### src/rtl/max7219_rx.sv
// max7219_rx: MAX7219 daisy-chain receiver (cs/sck/mosi) with per-device
// register file, registered read port and load/frame_err strobes.
// Ports: clk, reset (sync, active high); cs/sck/mosi async serial inputs;
//   rd_dev/rd_addr select a register, rd_data returns it one cycle later;
//   load / frame_err pulse on frame end; busy is high while a frame is armed.
// Optional: define MAX7219_RX_CODEB_EN to return Code-B segment patterns
//   for digit rows whose decode-mode bit is set.
module max7219_rx #(
   parameter int CHAIN = 4,
   parameter int DEV_W = 2
) (
   input  logic             clk,
   input  logic             reset,
   input  logic             cs,
   input  logic             sck,
   input  logic             mosi,
   input  logic [DEV_W-1:0] rd_dev,
   input  logic [3:0]       rd_addr,
   output logic [7:0]       rd_data,
   output logic             load,
   output logic             frame_err,
   output logic             busy
);

   localparam int         SR_W = 16 * CHAIN;
   localparam logic [7:0] FULL = 8'(SR_W);

   // Synchronisers; the third cs/sck stage is the edge-detect history.
   logic [2:0] cs_sync_q, cs_sync_d;
   logic [2:0] sck_sync_q, sck_sync_d;
   logic [1:0] mosi_sync_q, mosi_sync_d;

   logic            armed_q, armed_d;
   logic [7:0]      cnt_q, cnt_d;
   logic [SR_W-1:0] sr_q, sr_d;
   logic            load_q, load_d;
   logic            err_q, err_d;
   logic [7:0]      rd_q, rd_d;

   logic [7:0] digit_q  [CHAIN][8];
   logic [7:0] digit_d  [CHAIN][8];
   logic [7:0] decode_q [CHAIN];
   logic [7:0] decode_d [CHAIN];
   logic [3:0] inten_q  [CHAIN];
   logic [3:0] inten_d  [CHAIN];
   logic [2:0] scan_q   [CHAIN];
   logic [2:0] scan_d   [CHAIN];
   logic       shdn_q   [CHAIN];
   logic       shdn_d   [CHAIN];
   logic       test_q   [CHAIN];
   logic       test_d   [CHAIN];

   logic cs_rise, cs_fall, sck_rise, mosi_s;

   assign cs_sync_d   = {cs_sync_q[1:0], cs};
   assign sck_sync_d  = {sck_sync_q[1:0], sck};
   assign mosi_sync_d = {mosi_sync_q[0], mosi};

   assign cs_rise  =  cs_sync_q[1] & ~cs_sync_q[2];
   assign cs_fall  = ~cs_sync_q[1] &  cs_sync_q[2];
   assign sck_rise =  sck_sync_q[1] & ~sck_sync_q[2];
   assign mosi_s   =  mosi_sync_q[1];

`ifdef MAX7219_RX_CODEB_EN
   function automatic logic [7:0] codeb(input logic [7:0] v);
      logic [6:0] s;
      case (v[3:0])
         4'h0: s = 7'h7E;
         4'h1: s = 7'h30;
         4'h2: s = 7'h6D;
         4'h3: s = 7'h79;
         4'h4: s = 7'h33;
         4'h5: s = 7'h5B;
         4'h6: s = 7'h5F;
         4'h7: s = 7'h70;
         4'h8: s = 7'h7F;
         4'h9: s = 7'h7B;
         4'hA: s = 7'h01;
         4'hB: s = 7'h4F;
         4'hC: s = 7'h37;
         4'hD: s = 7'h0E;
         4'hE: s = 7'h67;
         default: s = 7'h00;
      endcase
      return {v[7], s};
   endfunction
`endif

   // Receive, count and commit.
   always_comb begin
      logic [3:0] wa;
      logic [7:0] wd;
      wa       = '0;
      wd       = '0;
      armed_d  = armed_q;
      cnt_d    = cnt_q;
      sr_d     = sr_q;
      load_d   = 1'b0;
      err_d    = 1'b0;
      digit_d  = digit_q;
      decode_d = decode_q;
      inten_d  = inten_q;
      scan_d   = scan_q;
      shdn_d   = shdn_q;
      test_d   = test_q;

      // Shift before commit so a coincident last sck edge is counted.
      if (armed_q && sck_rise) begin
         sr_d = {sr_q[SR_W-2:0], mosi_s};
         if (cnt_q != 8'hFF) cnt_d = cnt_q + 8'd1;
      end

      if (cs_fall) begin
         armed_d = 1'b1;
         cnt_d   = '0;
      end else if (armed_q && cs_rise) begin
         armed_d = 1'b0;
         if (cnt_d == FULL) begin
            load_d = 1'b1;
            for (int k = 0; k < CHAIN; k++) begin
               wa = sr_d[16*k+8 +: 4];
               wd = sr_d[16*k +: 8];
               case (wa)
                  4'h1, 4'h2, 4'h3, 4'h4,
                  4'h5, 4'h6, 4'h7, 4'h8:
                     digit_d[k][3'(wa[2:0] - 3'd1)] = wd;
                  4'h9: decode_d[k] = wd;
                  4'hA: inten_d[k]  = wd[3:0];
                  4'hB: scan_d[k]   = wd[2:0];
                  4'hC: shdn_d[k]   = wd[0];
                  4'hF: test_d[k]   = wd[0];
                  default: ;
               endcase
            end
         end else begin
            err_d = 1'b1;
         end
      end
   end

   // Read mux works on pre-commit state.
   always_comb begin
      rd_d = '0;
      for (int k = 0; k < CHAIN; k++) begin
         if (rd_dev == DEV_W'(k)) begin
            case (rd_addr)
               4'h1, 4'h2, 4'h3, 4'h4,
               4'h5, 4'h6, 4'h7, 4'h8: begin
                  rd_d = digit_q[k][3'(rd_addr[2:0] - 3'd1)];
`ifdef MAX7219_RX_CODEB_EN
                  if (decode_q[k][3'(rd_addr[2:0] - 3'd1)])
                     rd_d = codeb(rd_d);
`endif
               end
               4'h9: rd_d = decode_q[k];
               4'hA: rd_d = {4'h0, inten_q[k]};
               4'hB: rd_d = {5'h00, scan_q[k]};
               4'hC: rd_d = {7'h00, shdn_q[k]};
               4'hF: rd_d = {7'h00, test_q[k]};
               default: rd_d = '0;
            endcase
         end
      end
   end

   always_ff @(posedge clk) begin
      if (reset) begin
         // cs history clears low so a cs held low at release never arms.
         cs_sync_q   <= '0;
         sck_sync_q  <= '0;
         mosi_sync_q <= '0;
         armed_q     <= 1'b0;
         cnt_q       <= '0;
         sr_q        <= '0;
         load_q      <= 1'b0;
         err_q       <= 1'b0;
         rd_q        <= '0;
         for (int k = 0; k < CHAIN; k++) begin
            for (int r = 0; r < 8; r++) digit_q[k][r] <= '0;
            decode_q[k] <= '0;
            inten_q[k]  <= '0;
            scan_q[k]   <= '0;
            shdn_q[k]   <= 1'b0;
            test_q[k]   <= 1'b0;
         end
      end else begin
         cs_sync_q   <= cs_sync_d;
         sck_sync_q  <= sck_sync_d;
         mosi_sync_q <= mosi_sync_d;
         armed_q     <= armed_d;
         cnt_q       <= cnt_d;
         sr_q        <= sr_d;
         load_q      <= load_d;
         err_q       <= err_d;
         rd_q        <= rd_d;
         digit_q     <= digit_d;
         decode_q    <= decode_d;
         inten_q     <= inten_d;
         scan_q      <= scan_d;
         shdn_q      <= shdn_d;
         test_q      <= test_d;
      end
   end

   assign rd_data   = rd_q;
   assign load      = load_q;
   assign frame_err = err_q;
   assign busy      = armed_q;

endmodule

### config.mk
export PLATFORM = ihp-sg13g2
export DESIGN_NAME = max7219_rx
export DESIGN_NICKNAME = d
export VERILOG_FILES = /design/src/rtl/max7219_rx.sv
export SDC_FILE = /design/constraint.sdc
export NUM_CORES = 1
export LEC_CHECK = 0
export BUFFER_PORTS_ARGS = -buffer_cell sg13g2_buf_2
export CAP_MARGIN = 20
export CORE_UTILIZATION = 30
export CTS_CLUSTER_SIZE = 7
export DETAILED_ROUTE_END_ITERATION = 7
export HOLD_SLACK_MARGIN = 0.02
export SYNTH_ARGS = -nofsm -noshare
export SYNTH_HDL_FRONTEND = slang
export SYNTH_SLANG_ARGS = --single-unit
### constraint.sdc
create_clock -name clk -period 2.85 [get_ports clk]
set_input_delay 0.57 -clock clk [delete_from_list [all_inputs] [get_ports clk]]
set_output_delay 0.57 -clock clk [all_outputs]
set_load 0.02 [all_outputs]
==> qor.yml, run 1 <==
status:
  outcome: "complete, but fails checks"
  violations: "max-fanout violations"
setup_path:
  crit_arrival_ns: 2.44
  cp-start-kind: "register"
  required_ns: 3.05
  crit_path_end_kind: "register"
  critPathMaxFanout: 8
  reg2reg_slack_ns: 0.61
  reg2reg_depth: 8
  r2r_end: "digit_q[254]"
  r2r_start: "busy"
  critPathKind: "reg2reg"
power_and_ir_drop:
  p_comb_share_pct: 2.7
  total_power_w: 0.0143
  vdd_drop_max_uv: 6220
  power.share.clock_pct: 42.4
  power.density_mw_per_mm2: 313
  p_seq_share_pct: 54.9
  leakagePower_nw: 5470
  swShare_pct: 15.2
  power_switching_w: 0.00217
  intPower_w: 0.0121
clock_tree:
  cts_setup_buffers: 0
  cts_buffers: 76
  cts_tree: "built"
  cts_sinks: 411
  cts-root-buf: "buf_16"
  clockBufferDepth: 3
  cts-htree-levels: 4
  clk_latency_ns: 0.33
  clk_pin_slew_ns: 0.02
  hold_buffers: 0
  cts_resized: 0
detailed_routing:
  drc: 0
  drt-initial-drc-count: 820
  vias_per_cell: 6.01
  dr_wl_metal4_um: 1810
  num_vias: 15368
  avgRoutedWirePerCell_um: 31.0
  first_pass_iters: 5
  wl_metal3_um: 38200
  wl_um: 79400
  wl_metal2_um: 39300
  ant_nets: 0
synthesis:
  ys_warn_count: 1
  ys_seq_area_share_pct: 51.5
  synth_area_sq_mm: 0.0391
  ys_types: 33
  synth.largest_area_cell: "dfrbpq_1"
  synthFlopType: "dfrbpq_1"
  synth_seq_cells: 411
  synth_area_per_cell_sq_um: 19.0
  yosys.area.top_type_share_pct: 51.5
  synth_cells: 2060
  ys_top_cells_by_area: "dfrbpq_1, mux2_1, nor2b_1"
global_routing:
  grt_max_degree: 17
  grt_pass1_wl_um: 119000
  use_metal3_pct: 11.4
  top_usage_layer: "Metal2"
  grt.metal4_usage_pct: 0.0292
  grt-ovfl-total: 0
  track_usage_pct: 6.51
  grtUsagemetal2_pct: 14.8
  antenna_found_initial: 0
  grt_pass1_vias: 15964
timing:
  drv_fanout: 1
  fmax_mhz: 446
  worst_pin_slew_ns: 0.712
  rsz0062_at_grt: "no"
  fin_skew_ns: 0.0179
  tns_ns: 0
  finalHoldViolations: 0
  fin_ws_ns: 0.609
  maxSlewViolCount: 0
  slew_headroom_pct: 71.6
  setup_viol: 0
  finalCritPeriodShare_pct: 78.6
  fin_crit_ns: 2.24
finish:
  fin_cells: 2559
  nets: 2566
  diodes: 0
  final_layout_size_suffix_gt1_share_pct: 4.88
  syn_to_final_growth_pct: 16.4
floorplanning:
  dieWidth_um: 396
  initial_core_util_pct: 30.2
  dieArea_sq_mm: 0.157
  num_rows: 95
  ios: 22
  tapCellCount: 0
  coreArea_sq_mm: 0.129
  die_y_um: 396
min_path:
  hold_path_class: "reg2reg"
  hold_depth: 1
  hold_start: "cs_sync_q[0]"
  min_delay_worst_endpoint: "cs_sync_q[1]"
job:
  drv_cap: 0
place:
  port-buffer-count: 21
  post-place-ws_ns: 0.442
  dp.cells: 2477
  globalplace.congestion: 0.499
  dp_hpwl_um: 59700
layout make-up:
| class | count | area (sq um) |
|---|---|---|
| clock buffers | 81 | 3670 |
| flip-flops and latches | 411 | 20100 |
| fillers | 8141 | 83900 |
| tie cells | 411 | 2980 |
| clock inverters | 1 | 7.26 |
| inverters | 35 | 191 |
| repair buffers | 241 | 1830 |
| multi-input cells | 1379 | 16700 |
logic make-up after synthesis:
logic type                Yosys count  synth area share (%)
other                               1                0.0186
DFF                               411                  51.5
and+or+nand+nor                   735                  17.0
xor gates and xnor gates            3                 0.111
buffers and inverters             269                  5.76
muxes                             365                  18.7
AOI/OAI and AO/OA                 276                  7.00
state kept, by name (all words and copies together), names as in the netlist, 4 cells and up:
register  flops
digit_q     256
sr_q         60
decode_q     32
inten_q      16
scan_q       12
cnt_q         8
rd_data       8
shdn_q        4
test_q        4
layout by cell type, fill, tap and decap left out, drive strengths merged, types with 34 or more instances in the layout:
master	instances
nor2	62
tiehi	411
buf	322
a22oi	51
mux4	34
nand3	36
dfrbpq	411
nor2b	307
nand2	151
nand3b	66
inv	36
mux2	331
o21ai	90
a21oi	103
synthesized netlist by cell type, types with 2 or more instances:
cell type / n
dfrbpq_1: 411
nor2_1: 57
nand2_1: 151
nand3b_1: 66
mux4_1: 34
nand3_1: 36
and3_1: 4
a22oi_1: 51
buf_1: 145
nor4_1: 10
a221oi_1: 15
nor2_2: 5
xnor2_1: 3
a21oi_1: 103
or3_1: 6
nand4_1: 15
and4_1: 2
or2_1: 17
nor2b_1: 307
buf_4: 9
mux2_1: 331
nand2b_1: 23
o21ai_1: 90
nor3_1: 14
buf_2: 71
buf_8: 8
and2_1: 21
inv_1: 35
a21o_1: 16
power by group through the flow:
stage | registers, W | clock network [W] | logic (W)
floorplan | 0.00789 | 0 | 0.000266
global placement | 0.00789 | 0 | 0.000368
detailed placement | 0.00789 | 0 | 0.000367
CTS | 0.00783 | 0.00609 | 0.000368
global route | 0.00783 | 0.00631 | 0.000415
finish | 0.00783 | 0.00604 | 0.000381
metrics by stage:
step,cell area (sq um),hold slack [ns],utilization [%]
finish,45600,0.252,35.2
global route,45600,0.253,35.2
CTS,45600,0.251,35.2
detailed placement,41900,0.249,32.3
global placement,41900,0.251,32.3
floorplan,42100,0.246,-
layer usage:
metal   vias up  part of all wire (%)
Metal1     8000                     -
Metal2     7071                    50
Metal3      291                    48
Metal4        6                   2.3
Metal5        -                 0.039
critical path: stages, from the launching register on:
cell	delay [ns]
dfrbpq_1	0.20
nand3b_1	0.23
nor4_2	0.25
a21o_2	0.28
buf_2	0.17
buf_1	0.12
nand4_1	0.28
nor2_2	0.35
mux2_1	0.23
worst max-delay path by stage:
stage	start	to	cells past startpoint
2_1_floorplan	rd_addr[1]	rd_data[3]	8
3_3_place_gp	rd_addr[1]	rd_data[4]	11
3_5_place_dp	rd_addr[1]	rd_data[4]	11
4_1_cts	busy	digit_q[245]	8
5_1_grt	busy	digit_q[245]	8
6_report	busy	digit_q[254]	8
(Power assumes the default switching activity.)
==> run 2, diff against run 1 <==
- clock period: 2.85 -> 2.13 ns (I/O delays scaled with it)
==> run 2 against run 1 <==
The flow still finishes with violations (max-fanout violations). Global-route usage about the same. Clock skew is 0.011 ns lower. Sequential power grew 34%. Count of clock-buffer cells in the layout did not move. Fmax grew 14%. Hold slack improved by 0.0019 ns. Cell area rose by 1.3%. Critical path type unchanged.
==> qor.yml, run 2 (same netlist as run 1, synthesis figures left out) <==
timing:
  worst_pin_slew_ns: 0.375  # -0.337 ns
  fmax_mhz: 507  # +14%
  maxSlewViolCount: 0  # unchanged
  finalCritPeriodShare_pct: 92.7  # +14 points
  setup_viol: 0  # unchanged
  slew_headroom_pct: 85.1  # +13 points
  fin_ws_ns: 0.156  # -0.453 ns
  rsz0062_at_grt: "yes"
  finalHoldViolations: 0  # unchanged
  fin_crit_ns: 1.97  # -0.267 ns
  fin_hold_ws_ns: 0.254  # +0.00192 ns
  drv_fanout: 1  # unchanged
  fin_skew_ns: 0.00730  # -0.0106 ns
clock_tree:
  cts-root-buf: "buf_16"
  clk_pin_slew_ns: 0.02  # about the same
  cts_buffers: 76  # unchanged
  clk_latency_ns: 0.32  # about the same
  hold_buffers: 0  # unchanged
  clockBufferDepth: 3  # unchanged
  cts-htree-levels: 4  # unchanged
  cts_sinks: 411  # unchanged
  cts_tree: "built"
place:
  port-buffer-count: 21  # unchanged
  globalplace.congestion: 0.488  # -2.3%
  post-place-ws_ns: 0.00984  # -0.432 ns
  dp_hpwl_um: 59400  # -0.50%
finish:
  final_layout_size_suffix_gt1_share_pct: 6.62  # +1.7 points
  largest_reg_flops: 256  # unchanged
  diodes: 0  # unchanged
  final_cell_mix: "dfrbpq_1, tiehi, mux2_1"
  nets: 2620  # +2.1%
  fillers: 8110  # -0.38%
  syn_to_final_growth_pct: 18.0
  reg.largest.list: "digit_q (256), sr_q (60), decode_q (32)"
  largest-register: "digit_q"
setup_path:
  critPathMaxFanout: 8  # unchanged
  required_ns: 2.33  # -0.72 ns
  reg2reg_slack_ns: 0.16  # -0.45 ns
  r2r_end: "digit_q[54]"
  crit_path_end_kind: "register"
  crit_arrival_ns: 2.17  # -0.27 ns
  cp-start-kind: "register"
  crit_start: "cnt_q[1]"
  r2r_start: "cnt_q[1]"
  critPathKind: "reg2reg"
  reg2reg_depth: 7  # -1
  endpoint: "digit_q[54]"
detailed_routing:
  wl_um: 79200  # -0.15%
  wl_metal2_um: 39500  # +0.37%
  vias_per_cell: 5.91  # -1.7%
  wl_metal3_um: 37300  # -2.3%
  topRoutingLayerUsed: "Metal5"
  first_pass_iters: 5  # unchanged
  num_vias: 15432  # +0.42%
  ant_nets: 0  # unchanged
  avgRoutedWirePerCell_um: 30.3  # -2.2%
  drt-initial-drc-count: 664  # -19%
  dr_wl_metal4_um: 2040  # +13%
  drc: 0  # unchanged
status:
  outcome: "complete, but fails checks"
  violations: "max-fanout violations"
floorplanning:
  num_rows: 95  # unchanged
  initial_core_util_pct: 30.2  # unchanged
  ios: 22  # unchanged
  dieArea_sq_mm: 0.157  # unchanged
  tapCellCount: 0  # unchanged
  die_y_um: 396  # unchanged
  dieWidth_um: 396  # unchanged
  coreArea_sq_mm: 0.129  # unchanged
min_path:
  hold_path_class: "reg2reg"
  hold_start: "cs_sync_q[0]"
power_and_ir_drop:
  leakagePower_nw: 5450  # -0.46%
  vdd_drop_max_uv: 19400  # +210%
  power.density_mw_per_mm2: 413  # +32%
  total_power_w: 0.0191  # +34%
global_routing:
  grt_pass1_vias: 16242  # +1.7%
  antenna_found_initial: 0  # unchanged
  track_usage_pct: 6.50  # -0.015 points
  grt_max_degree: 17  # unchanged
  grt-ovfl-total: 0  # unchanged
  grt_pass1_wl_um: 119000  # -0.14%
job:
  drv_cap: 0  # unchanged
run 2: cell types whose count changed in the layout (fill, tap and decap cells not counted):
cell / change
buf_2: +32
buf_4: +11
buf_8: +5
buf_1: +6
run 2: where the power goes:
group	switching [W]	internal [W]
Clock	0.00254	0.00552
Sequential	0.00000397	0.0105
Combinational	0.000346	0.000190
Total	0.00289	0.0162
run 2: worst max-delay path: stages (launching register included):
cell and delay, ns:
dfrbpq_1 0.22, nand3_1 0.17, nor4_2 0.22, a21o_2 0.25, nand2_1 0.31, nor3_1 0.16, buf_1 0.29, mux2_1 0.23
run 2: final cells by class:
cell class	instances	area (sq um)	share of cell area (%)
Inverter	35	191	0.413
Sequential cell	411	20100	43.6
Clock inverter	1	7.26	0.0157
Timing Repair Buffer	295	2450	5.30
Clock buffer	81	3670	7.96
Multi-Input combinational cell	1379	16700	36.2
Tie cell	411	2980	6.46
run 2: how the worst min path moves through the flow:
stage	endpoint	slack [ns]	cells after the start
2_1_floorplan	cs_sync_q[1]	0.25	1
5_1_grt	cs_sync_q[0]	0.18	2
6_report	cs_sync_q[1]	0.25	1
3_3_place_gp	cs_sync_q[1]	0.25	1
4_1_cts	cs_sync_q[0]	0.19	2
3_5_place_dp	cs_sync_q[1]	0.25	1
run 2: timing repair:
| item | in CTS | in global routing |
|---|---|---|
| endpoints found under the setup margin | 0 | 49 |
| setup buffers | 0 | 3 |
| hold endpoints to repair | 0 | 0 |
| gates resized for setup | 0 | 2 |
run 2: per-stage QoR:
step | area (sq um) | setup TNS, ns | cells | utilization, %
4_1_cts | 46100 | 0 | 2610 | 35.6
3_5_place_dp | 42400 | 0 | 2528 | 32.8
6_report | 46200 | 0 | 2613 | 35.7
5_1_grt | 46200 | -0.0127 | 2613 | 35.7
3_3_place_gp | 42400 | 0 | 2528 | 32.8
2_1_floorplan | 42100 | 0 | 2470 | -
run 2: layer usage:
metal,track usage (%),up-vias
Metal3,11.2,284
Metal2,14.8,7048
Metal5,0.108,-
Metal1,-,8085
Metal4,0.191,15
